<file path="config.mk">
export PLATFORM = asap7
export DESIGN_NAME = hvmux_chain_ctl
export DESIGN_NICKNAME = d
export VERILOG_FILES = /design/src/rtl/hvmux_chain_ctl.sv
export SDC_FILE = /design/constraint.sdc
export NUM_CORES = 1
export LEC_CHECK = 0
export BUFFER_PORTS_ARGS = -buffer_cell BUFx4_ASAP7_75t_R
export CAP_MARGIN = 20
export CORE_UTILIZATION = 54
export CORNER = TC
export DETAILED_ROUTE_END_ITERATION = 12
export GPL_ROUTABILITY_DRIVEN = 0
export PLACE_DENSITY = 0.89
export SETUP_SLACK_MARGIN = 15.0
export SLEW_MARGIN = 20
export SYNTH_ARGS = -nofsm -noshare
export SYNTH_HDL_FRONTEND = slang
export SYNTH_SLANG_ARGS = --single-unit
</file>
<file path="constraint.sdc">
# times in ps, capacitances in fF
create_clock -name clk -period 310 [get_ports clk]
set_input_delay 15.5 -clock clk [delete_from_list [all_inputs] [get_ports clk]]
set_output_delay 15.5 -clock clk [all_outputs]
set_load 3 [all_outputs]
</file>
<file path="src/rtl/hvmux_chain_ctl.sv">
`default_nettype none
// ============================================================================
// Module  : hvmux_chain_ctl
// Brief   : Serial controller for a daisy chain of MAX14866 HV muxes. It takes
//           words over a valid/ready handshake, has a runtime SPI divider and a
//           CLR pulse, and checks the chain readback against the last word written.
// Revision: 1.0  initial release
// ============================================================================
module hvmux_chain_ctl #(
  parameter int SWITCH_N = 16,
  parameter int CHAIN_N  = 2,
  parameter int DIV_W    = 8
) (
  input  logic                        clk,
  input  logic                        rst_n,
  input  logic [SWITCH_N*CHAIN_N-1:0] din,
  input  logic                        din_valid,
  output logic                        din_ready,
  input  logic [DIV_W-1:0]            clk_div,
  input  logic                        clr_req,
  output logic                        spi_le_n,
  output logic                        spi_clk,
  output logic                        spi_din,
  output logic                        spi_clr,
  input  logic                        spi_dout,
  output logic [SWITCH_N*CHAIN_N-1:0] rdback,
  output logic                        rdback_valid,
  output logic                        rdback_err,
  output logic                        busy
);

  localparam int TOTAL = SWITCH_N * CHAIN_N;
  localparam int IDX_W = $clog2(TOTAL);

  typedef enum logic [2:0] {
    S_IDLE  = 3'd0,
    S_SHIFT = 3'd1,
    S_LATCH = 3'd2,
    S_GAP   = 3'd3,
    S_CLR   = 3'd4
  } state_t;

  state_t             state, state_nxt;
  logic [DIV_W-1:0]   div, div_nxt;
  logic [DIV_W-1:0]   cnt, cnt_nxt;
  logic [IDX_W-1:0]   idx, idx_nxt;
  logic [TOTAL-1:0]   word, word_nxt;
  logic [TOTAL-1:0]   rd_sh, rd_sh_nxt;
  logic [TOTAL-1:0]   shadow, shadow_nxt;
  logic               shadow_valid, shadow_valid_nxt;
  logic               le_n_nxt, sclk_nxt, sdin_nxt, sclr_nxt, busy_nxt;
  logic [TOTAL-1:0]   rdback_nxt;
  logic               rv_nxt, err_nxt;
  logic               phase_done;
  logic [IDX_W-1:0]   idx_dec;

  assign din_ready  = rst_n && (state == S_IDLE);
  assign phase_done = (cnt == div);
  assign idx_dec    = idx - 1'b1;

  always_comb begin
    state_nxt        = state;
    div_nxt          = div;
    cnt_nxt          = cnt;
    idx_nxt          = idx;
    word_nxt         = word;
    rd_sh_nxt        = rd_sh;
    shadow_nxt       = shadow;
    shadow_valid_nxt = shadow_valid;
    le_n_nxt         = spi_le_n;
    sclk_nxt         = spi_clk;
    sdin_nxt         = spi_din;
    sclr_nxt         = spi_clr;
    busy_nxt         = busy;
    rdback_nxt       = rdback;
    rv_nxt           = 1'b0;
    err_nxt          = rdback_err;
    case (state)
      S_IDLE: begin
        // CLR wins over a word offered in the same cycle; the word stays pending.
        if (clr_req) begin
          state_nxt = S_CLR;
          div_nxt   = clk_div;
          cnt_nxt   = '0;
          sclr_nxt  = 1'b1;
          busy_nxt  = 1'b1;
        end else if (din_valid) begin
          state_nxt = S_SHIFT;
          div_nxt   = clk_div;
          cnt_nxt   = '0;
          idx_nxt   = IDX_W'(TOTAL - 1);
          word_nxt  = din;
          sdin_nxt  = din[TOTAL-1];
          sclk_nxt  = 1'b0;
          busy_nxt  = 1'b1;
        end
      end
      S_SHIFT: begin
        if (!phase_done) begin
          cnt_nxt = cnt + 1'b1;
        end else begin
          cnt_nxt = '0;
          if (!spi_clk) begin
            // DOUT is taken just before the chain sees this rising edge.
            sclk_nxt  = 1'b1;
            rd_sh_nxt = {rd_sh[TOTAL-2:0], spi_dout};
          end else if (idx == '0) begin
            sclk_nxt  = 1'b0;
            le_n_nxt  = 1'b0;
            state_nxt = S_LATCH;
          end else begin
            sclk_nxt = 1'b0;
            idx_nxt  = idx_dec;
            sdin_nxt = word[idx_dec];
          end
        end
      end
      S_LATCH: begin
        if (!phase_done) begin
          cnt_nxt = cnt + 1'b1;
        end else begin
          cnt_nxt   = '0;
          le_n_nxt  = 1'b1;
          state_nxt = S_GAP;
        end
      end
      S_GAP: begin
        if (!phase_done) begin
          cnt_nxt = cnt + 1'b1;
        end else begin
          state_nxt        = S_IDLE;
          busy_nxt         = 1'b0;
          rdback_nxt       = rd_sh;
          rv_nxt           = 1'b1;
          err_nxt          = shadow_valid && (rd_sh != shadow);
          shadow_nxt       = word;
          shadow_valid_nxt = 1'b1;
        end
      end
      S_CLR: begin
        if (!phase_done) begin
          cnt_nxt = cnt + 1'b1;
        end else begin
          state_nxt = S_IDLE;
          sclr_nxt  = 1'b0;
          busy_nxt  = 1'b0;
        end
      end
      default: state_nxt = S_IDLE;
    endcase
  end

  always_ff @(posedge clk) begin
    if (!rst_n) begin
      state        <= S_IDLE;
      div          <= '0;
      cnt          <= '0;
      idx          <= '0;
      word         <= '0;
      rd_sh        <= '0;
      shadow       <= '0;
      shadow_valid <= 1'b0;
      spi_le_n     <= 1'b1;
      spi_clk      <= 1'b0;
      spi_din      <= 1'b0;
      spi_clr      <= 1'b0;
      busy         <= 1'b0;
      rdback       <= '0;
      rdback_valid <= 1'b0;
      rdback_err   <= 1'b0;
    end else begin
      state        <= state_nxt;
      div          <= div_nxt;
      cnt          <= cnt_nxt;
      idx          <= idx_nxt;
      word         <= word_nxt;
      rd_sh        <= rd_sh_nxt;
      shadow       <= shadow_nxt;
      shadow_valid <= shadow_valid_nxt;
      spi_le_n     <= le_n_nxt;
      spi_clk      <= sclk_nxt;
      spi_din      <= sdin_nxt;
      spi_clr      <= sclr_nxt;
      busy         <= busy_nxt;
      rdback       <= rdback_nxt;
      rdback_valid <= rv_nxt;
      rdback_err   <= err_nxt;
    end
  end

endmodule
`default_nettype wire

</file>
==> metrics.cfg, run 1 <==
[timing]
layout_setup_ws_ps=-7.517
slew_violations=0
relSlewSlack_pct=68.77
setup_violations=58
hold_violations=0
skew_ps=5.948
worst_pin_slew_ps=99.95
fin_tns_setup_ps=-310.3
rsz0062_at_grt=true
fin_crit_sh_pct=102.4
finalHoldWorstSlack_ps=4.230
fmax_ghz=3.149
post-route-min-period_ps=317.5

[finish]
syn_to_final_growth_pct=33.02
regArea_um2=46.67
final_core_util_pct=72.66
nNetsFinal=1110
antennaDiodeCount=0
multiInputGateArea_um2=54.57
fillCellCount=824
layout_commonest_cell=DFFHQNx1
drive_above_1_share_pct=55.10
final_cell_mix=159 x DFFHQNx1, 158 x OA211x2, 121 x INVx1, 121 x BUFx2, 111 x NAND2x1
fin_area_um2=143.8
layout.cells.non_filler=1182

[routing]
m2_length_um=885
dr.pass1.iters=4
drc=0
ant_nets=0
highest_layer=M5
wl_um=2410
wl_per_cell_um=2.039
dr_wl_m4_um=205
drt_iter0_drc=298
wl_m3_um=1259
routed-via-count=8276
avgViaCountPerCell=7.002

[grt]
grt_max_degree=58
grt_use_total_pct=10.49
grt_overflow=0
grt_pass1_vias=7351
grt_first_pass_wirelength_um=3567

[floorplanning]
dieArea_um2=260.7
die_h_um=16.15
dieWidth_um=16.15
start_util_pct=54.62
num_rows=52
coreArea_um2=197.9
ioPinCount=85

[setup_path]
worstPathCellList=XNOR2x2, AND4x2, NAND2x2, OR4x2, BUFx6f, BUFx16f, NAND2x1, OA211x2
cp-end-kind=flip-flop
crit_buf_inv=2
worst_setup_path_start_kind=flip-flop
critPathRequiredTime_ps=380
critPathMaxStageDelay_ps=57
cp_max_fo=14
cp_top_family=simple AND/OR/NAND/NOR gates
cp.arrival_ps=387
slowest_stage=DFFHQNx1
path_class=flip-flop to flip-flop

[synthesis]
synth_fp_nets=866
synth_seq_cells=160
synthDominantCellAreaShare_pct=43.17
synth-seq-area-share_pct=43.17
synth_top_area_cell=DFFHQNx1
syn_area_um2=108.1
netlist_top_cells_area=DFFHQNx1 43%, OA211x2 17%, NAND2x1 13%
synth.distinct_cells=30
synthCells=821
yosysWarningCount=1
avgSynthCellArea_um2=0.1316
async_flop_share_pct=0
synth_ff_type=DFFHQNx1

[clock_network]
tritoncts=done
root_buffer=BUFx4
clkLatencyLatePin_ps=85
cts_buffers=17
htree_levels=4
cts_buffer_depth=2
cts.clk_slew.worst_paths_ps=19
cts.sinks=160

[run_status]
violations=negative setup slack
status=complete, but fails checks

[placed_design]
placed_cells=999
place_hpwl_um=1407
postPlaceCellArea_um2=121.7
place_ws_ps=0.9437
io_buffers=84

[hold_path]
hold_path.class=input port to flip-flop

[power_and_ir_drop]
p_leak_nw=159.4
vdd_drop_max_mv=5.490
power_density_nw_per_um2=14580
p_total_mw=2.096

[job]
maxCapViolCount=0

cells in the mapped netlist, drive strengths merged, types with 6 or more instances:
cell type and n:
OA211 158, AO21 16, NAND2 160, AND4 12
AND3 15, INV 122, DFFHQN 160, OR3 17
OAI21 6, BUF 56, OA21 6, XNOR2 43
AND2 9, AO32 7, OR2 6
routing by layer:
layer	vias up	GRT usage, %
M6	0	0
M2	4403	24.74
M4	74	2.850
M7	-	0
M3	549	20.93
M5	0	2.570
M1	3250	-
final timing paths:
path / from / to / slack, ps / cells past startpoint
hold / removal: din[15] / word[15]$_SDFFE_PN0P_ / 4 / 4
setup / recovery: cnt[4]$_SDFFE_PN0P_ / shadow[28]$_SDFFE_PN0P_ / -8 / 8
hold reg to reg: shadow_valid$_SDFFE_PN0P_ / shadow_valid$_SDFFE_PN0P_ / 58 / 1
setup reg to reg: cnt[4]$_SDFFE_PN0P_ / shadow[28]$_SDFFE_PN0P_ / -8 / 8
kinds of logic (layout without fill, tap and decap cells):
group                  count (synthesis)  in the layout  synth area share (%)
buffers and inverters                178            435                 8.971
flip-flops                           160            160                 43.17
XOR/XNOR                              45             45                 6.691
AND/OR/NAND/NOR                      233            233                 19.29
AO/OA/AOI/OAI                        205            205                 21.88
area by class of cell:
cell class / count / area share (%)
Clock buffer: 23 / 3.336
Clock inverter: 9 / 0.8417
Inverter: 122 / 3.752
Multi-Input combinational cell: 483 / 37.96
Sequential cell: 160 / 32.46
Tap cell: 104 / 2.109
Timing Repair Buffer: 281 / 19.54
flip-flops by register name, summed over array words and instances (netlist names):
register,flops
spi_clk,1
idx,5
shadow_valid,1
rdback,32
spi_le_n,1
rdback_valid,1
word,32
rd_sh,32
state,3
shadow,32
spi_din,1
rdback_err,1
cnt,8
spi_clr,1
div,8
busy,1
where the power goes:
part | internal [mW] | switching, mW
Combinational | 0.396 | 0.306
Clock | 0.340 | 0.262
Sequential | 0.723 | 0.0686
repair_timing:
item,4_1_cts,5_1_grt
pin swaps,19,26
hold endpoints to repair,46,32
setup buffers,8,14
setup endpoints to repair,103,113
cloned,6,6
resized for setup,40,35
hold buffers,87,32
worst register-to-register path: stages, from the launching register on:
cell	delay, ps
DFFHQNx1	57
XNOR2x2	33
AND4x2	45
NAND2x2	15
OR4x2	51
BUFx6f	27
BUFx16f	27
NAND2x1	20
OA211x2	28
Note: power is estimated with default switching activity, not from simulation.
==> run 2, diff against run 1 <==
--- a/config.mk
+++ b/config.mk
@@ -7,11 +7,13 @@
 export LEC_CHECK = 0
 export BUFFER_PORTS_ARGS = -buffer_cell BUFx4_ASAP7_75t_R
 export CAP_MARGIN = 20
-export CORE_UTILIZATION = 54
+export CELL_PAD_IN_SITES_DETAIL_PLACEMENT = 1
+export CELL_PAD_IN_SITES_GLOBAL_PLACEMENT = 1
+export CORE_UTILIZATION = 43
 export CORNER = TC
 export DETAILED_ROUTE_END_ITERATION = 12
 export GPL_ROUTABILITY_DRIVEN = 0
-export PLACE_DENSITY = 0.89
+export PLACE_DENSITY = 0.88
 export SETUP_SLACK_MARGIN = 15.0
 export SLEW_MARGIN = 20
 export SYNTH_ARGS = -nofsm -noshare
==> metrics.cfg, run 2 (same netlist as run 1, synthesis figures left out) <==
[grt]
grt_first_pass_wirelength_um=3881
grt_pass1_vias=7648
grt_overflow=0
grt_max_degree=66
grt_use_total_pct=9.375

[setup_path]
reg2reg_from=cnt[3]$_SDFFE_PN0P_
critPathMostFrequentCell=NAND2x2
cp.arrival_ps=383
timing.rr.end=rd_sh[5]$_SDFFE_PN0P_
cp-end-kind=flip-flop
r2r_setup_slack_ps=-4
critPathRequiredTime_ps=380
cp_max_fo=16
slowest_stage=OR3x2
path_class=flip-flop to flip-flop
worst_setup_path_start_kind=flip-flop
r2r_cells=7
worstPathCellList=XNOR2x2, AND4x2, NAND2x2, OR3x2, BUFx12f, NAND2x2, OA211x2
critPathMaxStageDelay_ps=62

[hold_path]
holdPathEnd=busy$_SDFFE_PN0P_
holdPathStages=3
hold_path.class=input port to flip-flop
hold_start=din_valid

[timing]
worst_pin_slew_ps=142.3
layout_setup_ws_ps=-3.704
skew_ps=5.172
setup_violations=34
rsz0062_at_grt=true
fmax_ghz=3.188
relSlewSlack_pct=55.54
post-route-min-period_ps=313.7
fin_crit_sh_pct=101.2
finalHoldWorstSlack_ps=2.405
slew_violations=0
hold_violations=0

[clock_network]
root_buffer=BUFx4
tritoncts=done
clkLatencyLatePin_ps=84
cts.sinks=160
cts_buffer_depth=2
cts.clk_slew.worst_paths_ps=16
htree_levels=4
cts_buffers=17

[finish]
nNetsFinal=1064
drive_above_1_share_pct=53.59
antennaDiodeCount=0
final_cell_mix=158 x OA211x2, 157 x DFFHQNx1, 120 x INVx1
layout.cells.non_filler=1146
layout_commonest_cell=OA211x2
syn_to_final_growth_pct=28.87
fin_area_um2=139.3

[routing]
wl_um=2470
avgViaCountPerCell=6.862
dr_wl_m4_um=158
wl_m3_um=1287
highest_layer=M5
routed-via-count=7864
m2_length_um=959
ant_nets=0
drc=0
dr.pass1.iters=4
wl_per_cell_um=2.155
drt_iter0_drc=242

[placed_design]
place_hpwl_um=1577
placed_cells=1010
postPlaceCellArea_um2=121.8
place_ws_ps=-2.903
io_buffers=84

[floorplanning]
dieArea_um2=318.8
num_rows=58
coreArea_um2=247.8
ioPinCount=85
dieWidth_um=17.85
die_h_um=17.85
start_util_pct=43.62

[power_and_ir_drop]
vdd_drop_max_mv=4.131
power_density_nw_per_um2=14620
p_leak_nw=150.6
p_total_mw=2.037

[run_status]
status=complete, but fails checks
violations=negative setup slack

[job]
maxCapViolCount=0

## run 2: cell count changes in the layout (fill, tap and decap cells not counted), moves of 2 or more
cell / previous run / this run
BUFx2: 121 / 87
BUFx3: 41 / 37
BUFx4f: 4 / 0
BUFx6f: 19 / 16
BUFx16f: 3 / 1
DFFHQNx1: 159 / 157
DFFHQNx2: 1 / 3
INVx3: 1 / 3
NAND2x1: 111 / 109
NAND2x2: 49 / 51
## run 2: through the flow
step | util, % | setup TNS, ps
after floorplan | - | -268.1
after global placement | 49.15 | 0
after detailed placement | 49.15 | -9.244
after CTS | 55.40 | -30.70
after global routing | 56.21 | -618.5
final | 56.21 | -49.70
## run 2: worst max-delay path by stage
stage	start	end	slack, ps	cells after the start
finish	cnt[3]$_SDFFE_PN0P_	rd_sh[5]$_SDFFE_PN0P_	-4	7
detailed placement	cnt[6]$_SDFFE_PN0P_	rdback[4]$_SDFFE_PN0P_	-3	7
floorplan	cnt[4]$_SDFFE_PN0P_	rdback_err$_SDFFE_PN0P_	-13	8
global route	cnt[3]$_SDFFE_PN0P_	rdback_err$_SDFFE_PN0P_	-12	8
global placement	cnt[2]$_SDFFE_PN0P_	shadow[1]$_SDFFE_PN0P_	3	7
CTS	div[4]$_SDFFE_PN0P_	rdback_err$_SDFFE_PN0P_	-2	8
## run 2: final cells by class
type,count,area (um2)
Clock buffer,22,4.855
Clock inverter,8,0.9623
Fill cell,1685,108.5
Inverter,122,5.409
Multi-Input combinational cell,483,54.70
Sequential cell,160,46.70
Tap cell,116,3.383
Timing Repair Buffer,235,23.27
## run 2: per-layer routing
layer / track usage [%] / up-vias
M7: 0 / -
M6: 0 / 0
M5: 2.303 / 0
M4: 2.191 / 69
M3: 20.09 / 366
M2: 20.92 / 4273
M1: - / 3156
## run 2: worst max-delay path: cells and delay by family (launching register included)
family / cells / cell delay, ps
AO/OA/AOI/OAI: 1 / 27
flip-flops: 1 / 58
XOR/XNOR: 1 / 33
buffers and inverters: 1 / 36
AND/OR/NAND/NOR: 4 / 136
## run 2: where the power goes
part / switching (mW) / leakage [nW] / internal (mW)
clock network: 0.245 / 8.29 / 0.344
logic: 0.296 / 107 / 0.358
registers: 0.0696 / 35.5 / 0.724
total: 0.611 / 151 / 1.43
## run 2: what timing repair did
action	4_1_cts	5_1_grt
hold endpoints to repair	46	3
gates resized for setup	54	23
hold buffers	83	3
pin swaps	29	6
gates cloned	8	0
setup buffers	5	7
setup endpoints to repair	103	135
==> run 3, diff against run 2 <==
--- a/config.mk
+++ b/config.mk
@@ -5,6 +5,7 @@
 export SDC_FILE = /design/constraint.sdc
 export NUM_CORES = 1
 export LEC_CHECK = 0
+export ABC_AREA = 1
 export BUFFER_PORTS_ARGS = -buffer_cell BUFx4_ASAP7_75t_R
 export CAP_MARGIN = 20
 export CELL_PAD_IN_SITES_DETAIL_PLACEMENT = 1
==> metrics.cfg, run 3 <==
[hold_path]
hold_start=clk_div[7]
holdPathStages=4
hold_path.class=input port to flip-flop
holdPathEnd=div[7]$_SDFFE_PN0P_

[setup_path]
cp_top_family=buffers and inverters
r2r_setup_slack_ps=14
cp.arrival_ps=373
critPathRequiredTime_ps=387
worstPathCellList=XNOR2x1, NAND2x1, NOR2x2, NAND2x2, NOR2x2, INVx3, BUFx6f, BUFx3, AOI21x1
path_class=flip-flop to flip-flop
cp_max_fo=16
timing.rr.end=shadow[13]$_SDFFE_PN0P_
r2r_cells=9
slowest_stage=DFFHQNx1
critPathMostFrequentCell=NOR2x2
cp-end-kind=flip-flop
crit_buf_inv=3
worst_setup_path_start_kind=flip-flop
critPathMaxStageDelay_ps=66
reg2reg_from=cnt[5]$_SDFFE_PN0P_

[timing]
fin_crit_sh_pct=95.47
skew_ps=7.426
slew_violations=0
setup_violations=0
fmax_ghz=3.379
relSlewSlack_pct=56.06
rsz0062_at_grt=true
post-route-min-period_ps=296.0
fin_tns_setup_ps=0
hold_violations=0
worst_pin_slew_ps=140.6

[power_and_ir_drop]
switching_power_mw=0.5298
power_density_nw_per_um2=11920
combPwrFrac_pct=22.1
p_sw_share_pct=31.31
p_leak_nw=141.3
p_clk_share_pct=36.1
vdd_drop_max_mv=5.489
p_total_mw=1.692
p_seq_share_pct=41.8
internal_power_mw=1.162

[synthesis]
syn_area_um2=114.8
synth_most_common_cell=DFFHQNx1
async_flop_share_pct=0
synth_seq_cells=160
synth_common_cells=160 x DFFHQNx1, 104 x OA21x2, 100 x AOI21x1, 100 x INVx1, 67 x NAND2x1
synth.distinct_cells=29
netlist_top_cells_area=DFFHQNx1 41%, AOI21x1 10%, OA21x2 9.2%
synth_top_area_cell=DFFHQNx1
synth_fp_nets=892
synthDominantCellAreaShare_pct=40.65
synth-seq-area-share_pct=40.65
synth_ff_type=DFFHQNx1
synthCells=847
avgSynthCellArea_um2=0.1355
yosysWarningCount=1

[clock_network]
cts.sinks=160
cts_buffer_depth=2
root_buffer=BUFx4
cts_buffers=17
tritoncts=done
clkLatencyLatePin_ps=87
cts.clk_slew.worst_paths_ps=19
htree_levels=4

[routing]
routed-via-count=7856
dr.pass1.iters=3
drt_iter0_drc=133
ant_nets=0
wl_per_cell_um=2.009
avgViaCountPerCell=6.602
wl_um=2391
drc=0

[run_status]
status=finished, final reports clean

[finish]
fin_area_um2=141.9
antennaDiodeCount=0
drive_above_1_share_pct=44.86
final_cell_mix=159 x DFFHQNx1, 113 x BUFx2, 104 x OA21x2
layout_commonest_cell=DFFHQNx1
fillCellCount=1752
nNetsFinal=1102
syn_to_final_growth_pct=23.65

[grt]
grt_use_total_pct=8.495
grt_pass1_vias=7624
grt_max_degree=51
grt_overflow=0
grt_first_pass_wirelength_um=3768

[placed_design]
place_hpwl_um=1573
io_buffers=84
postPlaceCellArea_um2=125.9

[floorplanning]
dieWidth_um=18.34
dieArea_um2=336.3
ioPinCount=85
coreArea_um2=264.2
start_util_pct=43.45
die_h_um=18.34
num_rows=60

[job]
maxCapViolCount=0

[run 3: how the worst max path moves through the flow]
stage                     startpoint                       to  slack [ps]  cells after the start
2_1_floorplan    cnt[1]$_SDFFE_PN0P_  shadow[22]$_SDFFE_PN0P_          28                      9
3_3_place_gp     cnt[6]$_SDFFE_PN0P_   rd_sh[30]$_SDFFE_PN0P_           9                      8
3_5_place_dp     cnt[6]$_SDFFE_PN0P_    rd_sh[4]$_SDFFE_PN0P_           2                      8
4_1_cts        state[0]$_SDFFE_PN0P_    word[18]$_SDFFE_PN0P_          17                      8
5_1_grt          cnt[5]$_SDFFE_PN0P_  shadow[17]$_SDFFE_PN0P_           4                      9
6_report         cnt[5]$_SDFFE_PN0P_  shadow[13]$_SDFFE_PN0P_          14                      9
[run 3: final cells by class]
cell class	count	area [um2]	area share (%)
Clock buffer	20	4.359	3.071
Sequential cell	160	46.67	32.88
Timing Repair Buffer	242	21.77	15.34
Tap cell	120	3.499	2.465
Clock inverter	12	2.274	1.602
Inverter	104	4.680	3.297
Multi-Input combinational cell	532	58.68	41.35
[run 3: kinds of logic (layout without fill, tap and decap cells)]
family	count (synthesis)	after routing	synth area share [%]
flip-flops	160	160	40.65
AND/OR/NAND/NOR	177	178	15.29
AO/OA/AOI/OAI	304	304	28.50
buffers and inverters	156	378	8.472
XOR/XNOR	50	50	7.088
[run 3: metal layers]
metal	up-vias	wire length, um	global-route usage (%)
M1	3184	-	-
M6	0	0	0
M2	4358	979	19.31
M3	255	1229	17.69
M7	-	0	0
M4	59	126	2.125
M5	0	56	2.195
[run 3: worst reg2reg max path: cells and delay by family, from the launching register on]
kind	cells	stage delay [ps]
simple gates	4	83
buf+inv	3	98
flops	1	66
compound gates	1	10
xor+xnor	1	30
[run 3: stage by stage]
step / hold slack [ps] / setup WS (ps) / cells / utilization (%)
after floorplan: 26.34 / 28.34 / 847 / -
after global placement: 50.42 / 8.523 / 1036 / 47.65
after detailed placement: 50.64 / 1.922 / 1036 / 47.65
after CTS: 0.1097 / 17.26 / 1161 / 52.75
after global routing: -0.3426 / 3.800 / 1190 / 53.73
final: 4.016 / 14.04 / 1190 / 53.73
[run 3: power groups by stage]
stage	combinational, mW	sequential [mW]	clock, mW
after floorplan	0.275	0.723	0
after global placement	0.328	0.729	0
after detailed placement	0.332	0.729	0
after CTS	0.356	0.707	0.616
after global routing	0.391	0.708	0.634
final	0.374	0.707	0.611
[run 3: what timing repair did]
item,CTS,global route
hold buffers,93,20
cloned,0,1
pin swaps,0,4
setup buffers,0,8
endpoints found under the setup margin,31,78
resized for setup,1,7
endpoints found under the hold margin,55,20
